File: src/rtl/serial_sub_ctrl.sv
// Bit-serial unsigned subtractor: a - b - bin, LSB first, one full_sub cell.
// Latency: WIDTH RUN cycles after acceptance, result held in DONE until consumed.
// Backpressure: start_ready only in IDLE; result held stable while res_ready=0.

module full_sub (
    input  logic x,
    input  logic y,
    input  logic c,
    output logic d,
    output logic bo
);
    assign d  = x ^ y ^ c;
    assign bo = (~x & y) | (~(x ^ y) & c);
endmodule

module serial_sub_ctrl #(
    parameter int WIDTH = 8
) (
    input  logic             clk,
    input  logic             rst_n,
    input  logic             start_valid,
    output logic             start_ready,
    input  logic [WIDTH-1:0] a,
    input  logic [WIDTH-1:0] b,
    input  logic             bin,
    output logic             res_valid,
    input  logic             res_ready,
    output logic [WIDTH-1:0] diff,
    output logic             bout,
    output logic             busy
);
    localparam int CW = (WIDTH > 1) ? $clog2(WIDTH) : 1;
    localparam logic [CW-1:0] LAST = CW'(WIDTH - 1);

    typedef enum logic [1:0] {IDLE, RUN, DONE} state_t;

    state_t           state;
    logic [WIDTH-1:0] areg;
    logic [WIDTH-1:0] breg;
    logic             borrow;
    logic [CW-1:0]    cnt;
    logic             cell_d;
    logic             cell_b;
    logic [WIDTH:0]   dshift;

    full_sub u_cell (
        .x  (areg[0]),
        .y  (breg[0]),
        .c  (borrow),
        .d  (cell_d),
        .bo (cell_b)
    );

    // Extra bit lets the MSB insertion work for WIDTH=1 without an empty slice.
    assign dshift = {cell_d, diff};
    // The borrow flop doubles as the visible final borrow once RUN completes.
    assign bout   = borrow;

    always_ff @(posedge clk) begin
        if (!rst_n) begin
            state       <= IDLE;
            areg        <= '0;
            breg        <= '0;
            borrow      <= 1'b0;
            cnt         <= '0;
            diff        <= '0;
            start_ready <= 1'b1;
            res_valid   <= 1'b0;
            busy        <= 1'b0;
        end else begin
            case (state)
                IDLE: begin
                    if (start_valid && start_ready) begin
                        areg        <= a;
                        breg        <= b;
                        borrow      <= bin;
                        cnt         <= '0;
                        state       <= RUN;
                        start_ready <= 1'b0;
                        busy        <= 1'b1;
                    end
                end
                RUN: begin
                    areg   <= areg >> 1;
                    breg   <= breg >> 1;
                    borrow <= cell_b;
                    diff   <= dshift[WIDTH:1];
                    // Stop on the last bit rather than incrementing, so cnt never wraps.
                    if (cnt == LAST) begin
                        state     <= DONE;
                        busy      <= 1'b0;
                        res_valid <= 1'b1;
                    end else begin
                        cnt <= cnt + 1'b1;
                    end
                end
                DONE: begin
                    if (res_ready) begin
                        state       <= IDLE;
                        res_valid   <= 1'b0;
                        start_ready <= 1'b1;
                    end
                end
                default: begin
                    state       <= IDLE;
                    start_ready <= 1'b1;
                    res_valid   <= 1'b0;
                    busy        <= 1'b0;
                end
            endcase
        end
    end
endmodule

File: config.mk
export PLATFORM = ihp-sg13g2
export DESIGN_NAME = serial_sub_ctrl
export DESIGN_NICKNAME = d
export VERILOG_FILES = /design/src/rtl/serial_sub_ctrl.sv
export SDC_FILE = /design/constraint.sdc
export NUM_CORES = 1
export LEC_CHECK = 0
export ABC_AREA = 1
export BUFFER_PORTS_ARGS = -buffer_cell sg13g2_buf_4
export CAP_MARGIN = 30
export CORE_UTILIZATION = 56
export CTS_CLUSTER_DIAMETER = 80
export CTS_CLUSTER_SIZE = 4
export DETAILED_ROUTE_END_ITERATION = 7
export GPL_ROUTABILITY_DRIVEN = 0
export HOLD_SLACK_MARGIN = 0.02
export PLACE_DENSITY = 0.81
export SETUP_SLACK_MARGIN = 0.2
export SYNTH_ARGS = -nofsm -noshare
export SYNTH_HDL_FRONTEND = slang
export SYNTH_SLANG_ARGS = --single-unit
File: constraint.sdc
create_clock -name clk -period 0.87 [get_ports clk]
set_input_delay 0.174 -clock clk [delete_from_list [all_inputs] [get_ports clk]]
set_output_delay 0.174 -clock clk [all_outputs]
set_load 0.02 [all_outputs]
; ---- Yosys cells after proc, flatten, opt, wreduce, memory -nomap -nowiden
; Index checks and enable logic that the tools add are counted.
[totals]
elab_cells = 58
register_bits = 33
in_bits = 21
out_inout_bits = 12
[op_classes]
muxes = 22
n_bitwise = 10
addsub = 1
n_reduce_logical = 9
n_eq_ne = 7
[op_table]
columns = cell, count
row1 = case mux 8 bit (2 select lines), 2
row2 = two-way mux 8 bit, 2
row3 = AND reduction 3 bit, 5
row4 = case mux 1 bit (3 select lines), 3
row5 = inequality test 2 bit (second input constant), 4
row6 = two-way mux 1 bit, 7
row7 = two-way mux 2 bit, 3
row8 = two-way mux 3 bit, 2
row9 = case mux 2 bit (3 select lines), 1
row10 = case mux 3 bit (2 select lines), 1
row11 = NOT 1 bit, 5
row12 = adder 3 x 1 -> 3 bit (second input constant), 1
row13 = == test 3 bit (second input constant), 1
row14 = bitwise AND 1 bit, 2
row15 = == test 2 x 1 -> 1 bit (second input constant), 1
row16 = == test 2 bit (second input constant), 1
row17 = logical NOT 2 bit, 1
row18 = case mux 1 bit (2 select lines), 1
row19 = AND reduction 2 bit, 1
row20 = nonzero test 2 bit, 1
row21 = XOR 1 bit, 2
row22 = logical AND 1 bit, 1
row23 = bitwise OR 1 bit, 1

; ---- Longest topological paths before layout
; Gate-level depths: netlist (run 1).
[depth]
word_depth = 5
mapped_depth = 7
depth_no_buf = 7

; ---- By module
; Synthesis (run 1) repeated with hierarchy kept, for this count alone.
[hier_totals]
hier_cells = 214
area_unflattened_um2 = 3220.5
[by_module_without_submodules]
columns = module, area_per_inst_um2, seq_area_each_um2, cells_per_inst, n_inst
row1 = serial_sub_ctrl, 3131.6, 1616.6, 203, 1
row2 = full_sub, 88.9, 0.0, 11, 1

; ---- Worst setup path before layout (run 1)
; No wires, ideal clock.
[synth_timing]
path_type = register to register
start = register start_ready
end = register breg[0]
arrival_ps = 727
required_ps = 743
period_less_slack_ps = 854
path_slack_ps = 16
path_stages_with_launch = 8
n_path_buf = 1
setup_ps = 127
path_cell_list = dfrbpq_1 -> nand2_2 -> nand2_2 -> nand2_2 -> inv_4 -> buf_8 -> nor2_2 -> nor3_2
[synth_via]
elab_chain_len = 3
[synth_rtl]
columns = item, line_no
row1 = "start, declared", 22  ; output logic start_ready,
row2 = "start signal, assigned", 67  ; start_ready <= 1'b1;
row3 = "start signal, assigned", 79  ; start_ready <= 1'b0;
row4 = "start signal, assigned", 101  ; start_ready <= 1'b1;
row5 = logical AND 1 bit, 73  ; if (start_valid && start_ready) begin
row6 = inequality test 2 bit (no source line), n/a
row7 = AND reduction 2 bit (no source line), n/a
row8 = "end signal, assigned", 85  ; breg <= breg >> 1;
row9 = "end, declared", 39  ; logic [WIDTH-1:0] breg;
; Every way passes these cells.
; A chain may end at the register's enable or synchronous reset.

; ---- Worst setup path in the final report (run 1)
[layout_timing]
start = register state[1]
end = register diff[6]
[layout_via]
elab_chain_len = 1
[layout_rtl]
columns = item, line_no
row1 = "start, declared", 37  ; state_t state;
row2 = "start signal, assigned", 61  ; state <= IDLE;
row3 = "start signal, assigned", 78  ; state <= RUN;
row4 = "start signal, assigned", 90  ; state <= DONE;
row5 = == test 2 x 1 -> 1 bit, 71  ; case (state)
row6 = "end signal, assigned", 87  ; diff <= dshift[WIDTH:1];
row7 = "end, declared", 28  ; output logic [WIDTH-1:0] diff,
; Every way passes these cells.

==> flow_metrics.env, run 1 <==
export IMPL_design_area_um2=4860
export IMPL_postLayoutSetupSlackWorst_ps=-68.3
export IMPL_failed_checks="negative setup slack"
export IMPL_slew_violations=0
export IMPL_power_per_cell_area_nw_per_um2=1020
export IMPL_fanout_violations=0
export IMPL_ant_nets=0
export IMPL_cp_depth=7
export IMPL_worstReg2RegStart="state[1]"
export IMPL_unique_cell_type_count_in_the_yosys_netlist=23
export IMPL_endpoint_kind="flip-flop"
export IMPL_critical_path_n_buffers_inverters=4
export IMPL_yosysTopAreaCellShare_pct=51.1
export IMPL_setup_repair_after_global_routing_missed_its_margin="true"
export IMPL_wl_per_cell_um=21.3
export IMPL_critical_path_startpoint="state[1]"
export IMPL_grt_antenna_before_repair=0
export IMPL_synth_area_leader_cell="dfrbpq_1"
export IMPL_tritoncts="built"
export IMPL_worstSkewPairLatency_ps=220
export IMPL_router_iterations_before_antenna_repair=4
export IMPL_outcome="finished, violations left"
export IMPL_max_cap_viol_count=0
export IMPL_critical_path_max_fanout=6
export IMPL_timing_final_crit_share_pct=108
export IMPL_slowest_delay_ps=200
export IMPL_timing_final_setup_violations=23
export IMPL_chip_height_um=110
export IMPL_grt_usage_pct=8.37
export IMPL_detailed_place_area_um2=4090
export IMPL_critical_path_class="flip-flop to flip-flop"
export IMPL_routed_via_density=5.16
export IMPL_yosys_register_bits=33
export IMPL_critical_path_cell_chain="inv_4, nand2_2, buf_2, buf_8, buf_4, o21ai_1, a21oi_1"
export IMPL_hold_path_class="primary input to flip-flop"
export IMPL_number_of_core_rows=19
export IMPL_clock_tree_buffer_depth=2
export IMPL_yosysWarnings=1
export IMPL_initial_core_util_pct=58.8
export IMPL_gr_total_overflow=0
export IMPL_netlist_area_um2=3160
export IMPL_dr_total_vias=1713
export IMPL_routed_wirelength_um=7070
export IMPL_place_detailed_hpwl_um=4210
export IMPL_nNetsFinal=348
export IMPL_syn_avg_cell_area_um2=15.2
export IMPL_holdBufCountCts=0
export IMPL_grt_pass1_wl_um=11100
export IMPL_path_delay_family="buffers and inverters"
export IMPL_placed_cells_incl_taps=289
export IMPL_nature_of_the_critical_path_startpoint="flip-flop"
export IMPL_synth_yosys_seq_area_share_pct=51.1
export IMPL_via_count_of_the_first_global_routing_pass=1774
export IMPL_clock_skew_final_ps=6.28
export IMPL_ratio_of_cells_with_drive_above_1_in_the_final_layout_pct=39.5
export IMPL_num_io_pins=33
export IMPL_sequential_cell_area_um2=1640
export IMPL_tot_pwr_uw=4960
export IMPL_worst_pin_slew_ps=179
export IMPL_multiInputGateArea_um2=1350
export IMPL_cp_data_required_time_ps=960
export IMPL_fin_crit_ps=938
export IMPL_clock_sinks=33
export IMPL_metal2_length_um=4150
export IMPL_final_cells=332
export IMPL_insertedDiodeCount=0
export IMPL_slew_headroom_pct=92.9
export IMPL_buffer_ports_inserted=32
export IMPL_r2r_slack_ps=-70
export IMPL_final_setup_tns_ps=-759
export IMPL_grt_start_max_net_pins=9
export IMPL_final_hold_violation_count=0
export IMPL_number_of_instances_in_the_synthesized_netlist=208
export IMPL_cts_made_buffers=9
export IMPL_nWellTaps=0
export IMPL_die_x_um=110
export IMPL_clock_root_buffer="buf_4"
export IMPL_metal3_wirelength_um=2470
export IMPL_worst_setup_path_end="diff[6]"
export IMPL_r2r_end="diff[6]"
export IMPL_die_area_um2=12100
export IMPL_cp_arrival_ps=1030
export IMPL_achievable_frequency_mhz=1070
export IMPL_drc=0
export IMPL_flow_area_growth_from_synthesis_pct=53.8
export IMPL_ir_drop_mv=12.6
export IMPL_initialDrtViolationCount=121
export IMPL_total_metal4_wirelength_after_detailed_routing_um=454
export IMPL_ff2ff_path_depth=7
export IMPL_fillCellCount=153
export IMPL_cts_reportedPaths_clkPinSlew_ps=40
export IMPL_cellLeakagePower_uw=0.0843
export IMPL_core_area_um2=5380
export IMPL_slowest_stage="dfrbpq_2"
export IMPL_ys_top_cells_by_area="dfrbpq_1, o21ai_1, nand2_1, a21oi_1, nor2_1"
export IMPL_cts_htree_levels=3
-- report_power, final --
part | switching (uW) | internal (uW) | total [uW]
combinational | 764 | 855 | 1620
sequential | 125 | 2420 | 2550
clock | 392 | 403 | 795
-- what timing repair did --
item	CTS	global route
pin swaps	17	12
setup endpoints to repair	45	45
gates resized for setup	39	17
setup buffers	23	4
-- worst register-to-register path, delay by kind of cell, from the launching register on --
kind            cells  stage delay, ps
compound gates      2             200
buf+inv             4             330
flops               1             200
simple gates        1              90
-- cell usage after synthesis --
library cell / count
a21o_1: 1
a21oi_1: 19
buf_1: 3
buf_2: 4
buf_4: 1
buf_8: 2
dfrbpq_1: 33
inv_1: 26
inv_2: 2
inv_4: 1
nand2_1: 28
nand2_2: 6
nand2b_1: 3
nand3_1: 3
nand3b_1: 1
nor2_1: 21
nor2_2: 10
nor2b_2: 1
nor3_1: 5
nor3_2: 9
o21ai_1: 26
tiehi: 1
xnor2_1: 2
-- kinds of logic after synthesis --
kind of cell / count (synthesis) / share of synthesized area [%]
AND/OR/NAND/NOR: 87 / 25.4
other: 1 / 0.229
flip-flops: 33 / 51.1
XOR/XNOR: 2 / 0.918
buffers and inverters: 39 / 9.06
AO/OA/AOI/OAI: 46 / 13.3
-- layout make-up --
class / count / share of cell area, %
Clock buffer: 9 / 2.69
Clock inverter: 7 / 0.784
Inverter: 29 / 3.73
Multi-Input combinational cell: 135 / 27.8
Sequential cell: 33 / 33.8
Tie cell: 33 / 4.93
Timing Repair Buffer: 86 / 26.3
-- how the worst min path moves through the flow --
| stage | from | endpoint | depth (start not counted) |
|---|---|---|---|
| floorplan | rst_n | bout | 2 |
| detailed placement | breg[7] | breg[7] | 2 |
| global placement | breg[7] | breg[7] | 2 |
| global route | b[7] | breg[7] | 3 |
| CTS | b[7] | breg[7] | 3 |
| finish | b[7] | breg[7] | 3 |
-- sequential cells by signal, summed over array words and instances (netlist names) --
signal	count
cnt	3
busy	1
res_valid	1
state	2
areg	8
bout	1
breg	8
diff	8
start_ready	1
-- cell usage in the layout, fill, tap and decap left out, drive strengths merged --
| cell | synthesis | final |
|---|---|---|
| a21o | 1 | 1 |
| a21oi | 19 | 19 |
| buf | 10 | 95 |
| dfrbpq | 33 | 33 |
| inv | 29 | 36 |
| nand2 | 34 | 34 |
| nand2b | 3 | 3 |
| nand3 | 3 | 3 |
| nand3b | 1 | 1 |
| nor2 | 31 | 31 |
| nor2b | 1 | 1 |
| nor3 | 14 | 14 |
| o21ai | 26 | 26 |
| tiehi | 1 | 33 |
| xnor2 | 2 | 2 |
-- per-layer routing --
metal / up-vias / global-route usage [%] / part of all wire, %
Metal2: 758 / 24.4 / 59
Metal3: 56 / 10.4 / 35
Metal1: 899 / - / -
Metal4: 0 / 0.673 / 6.4
Metal5: - / 0 / 0
-- through the flow --
step                hold WS (ps)  setup WS, ps  utilization (%)
floorplan                    260          70.5                -
global placement             286          14.7             76.0
detailed placement           288         -49.2             76.0
CTS                          121         -10.9             88.0
global route                 109          -117             90.4
finish                       129         -68.3             90.4
Note: power is estimated with default switching activity, not from simulation.
==> run 2: changes to the inputs <==
--- a/config.mk
+++ b/config.mk
@@ -16,6 +16,7 @@
 export HOLD_SLACK_MARGIN = 0.02
 export PLACE_DENSITY = 0.81
 export SETUP_SLACK_MARGIN = 0.2
+export SKIP_LAST_GASP = 1
 export SYNTH_ARGS = -nofsm -noshare
 export SYNTH_HDL_FRONTEND = slang
 export SYNTH_SLANG_ARGS = --single-unit
==> run 2 against run 1 <==
  * The flow still finishes with violations (negative setup slack)
  * Clock-buffer cell count stayed put
  * Sequential share of layout area down 0.53 points
  * Fmax is 8.8% lower
  * Worst setup slack got worse by 90 ps
  * Worst hold slack better by 2.8 ps
  * Clock skew about the same
  * Clock power increased by 3%
  * Utilization increased by 1.5 points
==> flow_metrics.env, run 2 (synthesized netlist as in run 1, its figures left out) <==
export IMPL_grt_usage_pct=8.60
export IMPL_setup_repair_after_global_routing_missed_its_margin="true"
export IMPL_nWellTaps=0
export IMPL_nNetsFinal=350
export IMPL_r2r_slack_ps=-160
export IMPL_fin_crit_ps=1030
export IMPL_place_detailed_hpwl_um=4210
export IMPL_worstReg2RegStart="state[1]"
export IMPL_ff2ff_path_depth=7
export IMPL_globalRoutemetal4Util_pct=1.11
export IMPL_total_metal4_wirelength_after_detailed_routing_um=1050
export IMPL_whs_ps=132
export IMPL_slowest_stage="dfrbpq_2"
export IMPL_cp_arrival_ps=1100
export IMPL_tot_pwr_uw=5110
export IMPL_num_io_pins=33
export IMPL_slowest_delay_ps=200
export IMPL_clock_skew_final_ps=6.49
export IMPL_timing_final_crit_share_pct=118
export IMPL_endpoint_kind="flip-flop"
export IMPL_clock_tree_buffer_depth=2
export IMPL_slew_violations=0
export IMPL_final_hold_violation_count=0
export IMPL_routed_via_density=5.74
export IMPL_buffer_ports_inserted=32
export IMPL_metal3_wirelength_um=2770
export IMPL_biggestRegsByFlops="areg (8), breg (8), diff (8)"
export IMPL_fanout_violations=0
export IMPL_nature_of_the_critical_path_startpoint="flip-flop"
export IMPL_final_cells=334
export IMPL_cts_reportedPaths_clkPinSlew_ps=40
export IMPL_r2r_end="areg[0]"
export IMPL_worst_pin_slew_ps=187
export IMPL_max_cap_viol_count=0
export IMPL_router_iterations_before_antenna_repair=4
export IMPL_ant_nets=0
export IMPL_number_of_core_rows=19
export IMPL_grt_use_metal3_pct=10.1
export IMPL_postLayoutSetupSlackWorst_ps=-159
export IMPL_cts_htree_levels=3
export IMPL_worstSkewPairLatency_ps=220
export IMPL_die_x_um=110
export IMPL_cts_made_buffers=9
export IMPL_metal2_length_um=4720
export IMPL_ratio_of_cells_with_drive_above_1_in_the_final_layout_pct=39.8
export IMPL_critical_path_n_buffers_inverters=3
export IMPL_failed_checks="negative setup slack"
export IMPL_cp_depth=7
export IMPL_critical_path_cell_chain="inv_4, nand2_2, buf_8, buf_8, o21ai_1, nor2_1, nor3_1"
export IMPL_outcome="finished, violations left"
export IMPL_cpMostUsedCell="buf_8"
export IMPL_globalRoutemetal2Util_pct=25.4
export IMPL_chip_height_um=110
export IMPL_clock_sinks=33
export IMPL_critical_path_max_fanout=7
export IMPL_flow_area_growth_from_synthesis_pct=56.2
export IMPL_placed_cells_incl_taps=289
export IMPL_wl_per_cell_um=25.7
export IMPL_critical_path_class="flip-flop to flip-flop"
export IMPL_timing_final_setup_violations=24
export IMPL_layout_common_cells="inv_1, tiehi, buf_4, buf_1, o21ai_1"
export IMPL_grt_busiest_layer="Metal2"
export IMPL_path_delay_family="simple AND/OR/NAND/NOR gates"
export IMPL_routed_wirelength_um=8580
export IMPL_holdPathStages=3
export IMPL_gr_total_overflow=0
export IMPL_dr_total_vias=1916
export IMPL_via_count_of_the_first_global_routing_pass=1772
export IMPL_insertedDiodeCount=0
export IMPL_initial_core_util_pct=58.8
export IMPL_core_area_um2=5380
export IMPL_grt_pass1_wl_um=11300
export IMPL_cp_data_required_time_ps=940
export IMPL_grt_antenna_before_repair=0
export IMPL_hold_path_class="primary input to flip-flop"
export IMPL_initialDrtViolationCount=154
export IMPL_hold_end="breg[7]"
export IMPL_post_place_ws_ps=-49.2
export IMPL_achievable_frequency_mhz=972
export IMPL_die_area_um2=12100
export IMPL_tritoncts="built"
export IMPL_drc=0
export IMPL_power_per_cell_area_nw_per_um2=1030
export IMPL_holdBufCountCts=0
export IMPL_grt_start_max_net_pins=9
export IMPL_slew_headroom_pct=92.5
export IMPL_hold_start="b[7]"
export IMPL_clock_root_buffer="buf_4"
export IMPL_ir_drop_mv=9.90
export IMPL_cellLeakagePower_uw=0.0848
[run 2: area by class of cell]
| cell class | count | area (um2) |
|---|---|---|
| flip-flops and latches | 33 | 1640 |
| clock inverters | 7 | 38.1 |
| fillers | 130 | 437 |
| inverters | 29 | 181 |
| tie cells | 33 | 240 |
| repair buffers | 88 | 1340 |
| multi-input cells | 135 | 1360 |
| clock buffers | 9 | 131 |
[run 2: metal layers]
metal | share of wire, % | up-vias
Metal5 | 0.49 | -
Metal4 | 12 | 3
Metal3 | 32 | 129
Metal2 | 55 | 881
Metal1 | - | 903
[run 2: how the worst max path moves through the flow]
stage,from,slack (ps),end
final,state[1],-160,areg[0]
after detailed placement,state[1],-50,diff[2]
after global placement,start_valid,10,bout
after CTS,state[1],-10,areg[2]
after floorplan,start_ready,70,areg[3]
after global routing,state[1],-200,areg[0]
[run 2: through the flow]
step / TNS [ps] / util, % / area, um2
3_5_place_dp: -113 / 76.0 / 4090
5_1_grt: -2450 / 91.9 / 4940
4_1_cts: -43.6 / 87.7 / 4720
3_3_place_gp: 0 / 76.0 / 4090
2_1_floorplan: 0 / - / 3480
6_report: -950 / 91.9 / 4940
[run 2: what timing repair did]
action	4_1_cts	5_1_grt
gates resized for setup	37	23
setup endpoints to repair	45	45
setup buffers	23	6
pin swaps	17	18
[run 2: tightest hold or removal path, stage by stage]
cell and delay [ps]:
buf_4 60, nand2_1 30, a21oi_1 50
[run 2: power breakdown]
part	internal, uW	total [uW]	switching [uW]
Combinational	902	1740	839
Sequential	2420	2560	136
Clock	404	815	411
==> run 3: changes to the inputs <==
--- a/config.mk
+++ b/config.mk
@@ -10,13 +10,11 @@
 export CAP_MARGIN = 30
 export CORE_UTILIZATION = 56
 export CTS_CLUSTER_DIAMETER = 80
-export CTS_CLUSTER_SIZE = 4
 export DETAILED_ROUTE_END_ITERATION = 7
 export GPL_ROUTABILITY_DRIVEN = 0
 export HOLD_SLACK_MARGIN = 0.02
 export PLACE_DENSITY = 0.81
 export SETUP_SLACK_MARGIN = 0.2
-export SKIP_LAST_GASP = 1
 export SYNTH_ARGS = -nofsm -noshare
 export SYNTH_HDL_FRONTEND = slang
 export SYNTH_SLANG_ARGS = --single-unit
==> constraint.sdc (replaced) <==
create_clock -name clk -period 0.87 [get_ports clk]
set_input_delay 0.1305 -clock clk [delete_from_list [all_inputs] [get_ports clk]]
set_output_delay 0.1305 -clock clk [all_outputs]
set_load 0.02 [all_outputs]
==> run 3 against run 2 <==
  * The flow still finishes with violations (negative setup slack)
  * Die area is the same
  * Utilization shrank 6.3 points
  * Non-clock buffer count shrank 12
  * Critical path type unchanged
  * Largest cell class unchanged
  * Largest power group unchanged
==> flow_metrics.env, run 3 (synthesized netlist as in run 1, its figures left out) <==
export IMPL_critical_path_startpoint="state[1]"
export IMPL_metal3_wirelength_um=2370
export IMPL_mostFrequentLayoutCell="buf_4"
export IMPL_gr_total_overflow=0
export IMPL_failed_checks="negative setup slack"
export IMPL_cts_htree_levels=3
export IMPL_core_area_um2=5380
export IMPL_internal_power_uw=3540
export IMPL_initialDrtViolationCount=98
export IMPL_postLayoutSetupSlackWorst_ps=-29.8
export IMPL_worstSkewPairLatency_ps=220
export IMPL_clock_skew_final_ps=3.30
export IMPL_nature_of_the_critical_path_startpoint="flip-flop"
export IMPL_worst_pin_slew_ps=180
export IMPL_tritoncts="built"
export IMPL_cellLeakagePower_uw=0.0898
export IMPL_worstReg2RegStart="state[1]"
export IMPL_max_cap_viol_count=0
export IMPL_final_hold_violation_count=0
export IMPL_grt_usage_pct=6.72
export IMPL_endpoint_kind="flip-flop"
export IMPL_power_net_switching_uw=1200
export IMPL_clock_root_buffer="buf_4"
export IMPL_ir_drop_mv=8.13
export IMPL_routed_wirelength_um=6320
export IMPL_cp_arrival_ps=1000
export IMPL_fin_crit_ps=900
export IMPL_holdBufCountCts=0
export IMPL_flow_area_growth_from_synthesis_pct=45.4
export IMPL_critical_path_max_fanout=8
export IMPL_clock_sinks=33
export IMPL_router_iterations_before_antenna_repair=4
export IMPL_slew_headroom_pct=92.8
export IMPL_final_setup_tns_ps=-136
export IMPL_drc=0
export IMPL_place_detailed_hpwl_um=4040
export IMPL_p_seq_share_pct=53.6
export IMPL_achievable_frequency_mhz=1110
export IMPL_hold_path_class="primary input to flip-flop"
export IMPL_globalRoutemetal2Util_pct=18.1
export IMPL_comb_power_share_pct=29.9
export IMPL_chip_height_um=110
export IMPL_dr_total_vias=1636
export IMPL_grt_antenna_before_repair=0
export IMPL_die_area_um2=12100
export IMPL_hold_start="rst_n"
export IMPL_grt_start_max_net_pins=9
export IMPL_num_io_pins=33
export IMPL_tot_pwr_uw=4740
export IMPL_fanout_violations=0
export IMPL_ant_nets=0
export IMPL_grt_use_metal3_pct=9.90
export IMPL_clock_power_share_pct=16.4
export IMPL_ratio_of_cells_with_drive_above_1_in_the_final_layout_pct=37.9
export IMPL_globalRoutemetal4Util_pct=0
export IMPL_initial_core_util_pct=58.8
export IMPL_cp_data_required_time_ps=970
export IMPL_biggestRegsByFlops="areg (8), breg (8), diff (8)"
export IMPL_cts_reportedPaths_clkPinSlew_ps=40
export IMPL_clock_tree_buffer_depth=2
export IMPL_layout_common_cells="buf_4, inv_1, tiehi, buf_1, o21ai_1"
export IMPL_power_per_cell_area_nw_per_um2=1030
export IMPL_whs_ps=83.1
export IMPL_total_metal4_wirelength_after_detailed_routing_um=268
export IMPL_number_of_core_rows=19
export IMPL_timing_final_crit_share_pct=103
export IMPL_routed_via_density=5.08
export IMPL_timing_final_setup_violations=9
export IMPL_insertedDiodeCount=0
export IMPL_cts_made_buffers=9
export IMPL_critical_path_class="flip-flop to flip-flop"
export IMPL_wl_per_cell_um=19.6
export IMPL_die_x_um=110
export IMPL_grt_busiest_layer="Metal2"
export IMPL_setup_repair_after_global_routing_missed_its_margin="true"
export IMPL_nWellTaps=0
export IMPL_power_share_switching_pct=25.3
export IMPL_buffer_ports_inserted=32
export IMPL_via_count_of_the_first_global_routing_pass=1572
export IMPL_grt_pass1_wl_um=8990
export IMPL_outcome="finished, violations left"
export IMPL_slew_violations=0
export IMPL_nNetsFinal=338
export IMPL_metal2_length_um=3680
[run 3: cell types whose count changed in the layout (fill, tap and decap cells not counted)]
cell      before  now
dfrbpq_1      18   20
inv_2          0    2
inv_4          2    1
buf_16         4    1
buf_8         23   15
nor3_1         2    4
inv_8          1    0
buf_1         32   27
buf_2          6    7
nor3_2        12   10
buf_4         32   35
dfrbpq_2      15   13
[run 3: path summary, 6_finish.rpt]
check             to  slack [ps]  depth (start not counted)
max          areg[4]         -30                          6
min          diff[4]          80                          3
max reg2reg  areg[4]         -30                          6
min reg2reg  breg[3]         300                          2
[run 3: repair_timing]
action                     in CTS  in global routing
gates resized for setup        23                 25
setup buffers                   9                 11
setup endpoints to repair      41                 44
pin swaps                       5                  6
[run 3: worst max-delay path, stage by stage, from the launching register on]
cell and delay (ps):
dfrbpq_2 200, inv_2 30, nand2_2 120, buf_4 140, o21ai_1 140, nor2_2 60, nor3_2 80
[run 3: power by group through the flow]
| stage | registers (uW) | clock network (uW) | logic [uW] |
|---|---|---|---|
| 2_1_floorplan | 2570 | 0 | 726 |
| 3_3_place_gp | 2530 | 0 | 1030 |
| 3_5_place_dp | 2540 | 0 | 1050 |
| 4_1_cts | 2530 | 792 | 1170 |
| 5_1_grt | 2550 | 879 | 1530 |
| 6_report | 2540 | 779 | 1420 |
[run 3: metrics by stage]
stage,worst slack [ps],util (%),std cells,instance area (um2)
finish,-29.8,85.5,322,4600
detailed placement,-11.1,74.4,286,4000
CTS,12.2,80.6,311,4340
global placement,25.1,74.4,286,4000
floorplan,70.5,-,240,3480
global route,-95.2,85.5,322,4600
[run 3: final cells by class]
| type | count | area (um2) |
|---|---|---|
| clock buffers | 9 | 131 |
| clock inverters | 7 | 38.1 |
| fillers | 190 | 778 |
| inverters | 29 | 167 |
| multi-input cells | 135 | 1350 |
| flip-flops and latches | 33 | 1640 |
| tie cells | 33 | 240 |
| repair buffers | 76 | 1040 |
[run 3: metal layers]
metal   vias up  part of all wire (%)
Metal4        0                   4.2
Metal5        -                     0
Metal1      875                     -
Metal2      709                    58
Metal3       52                    37
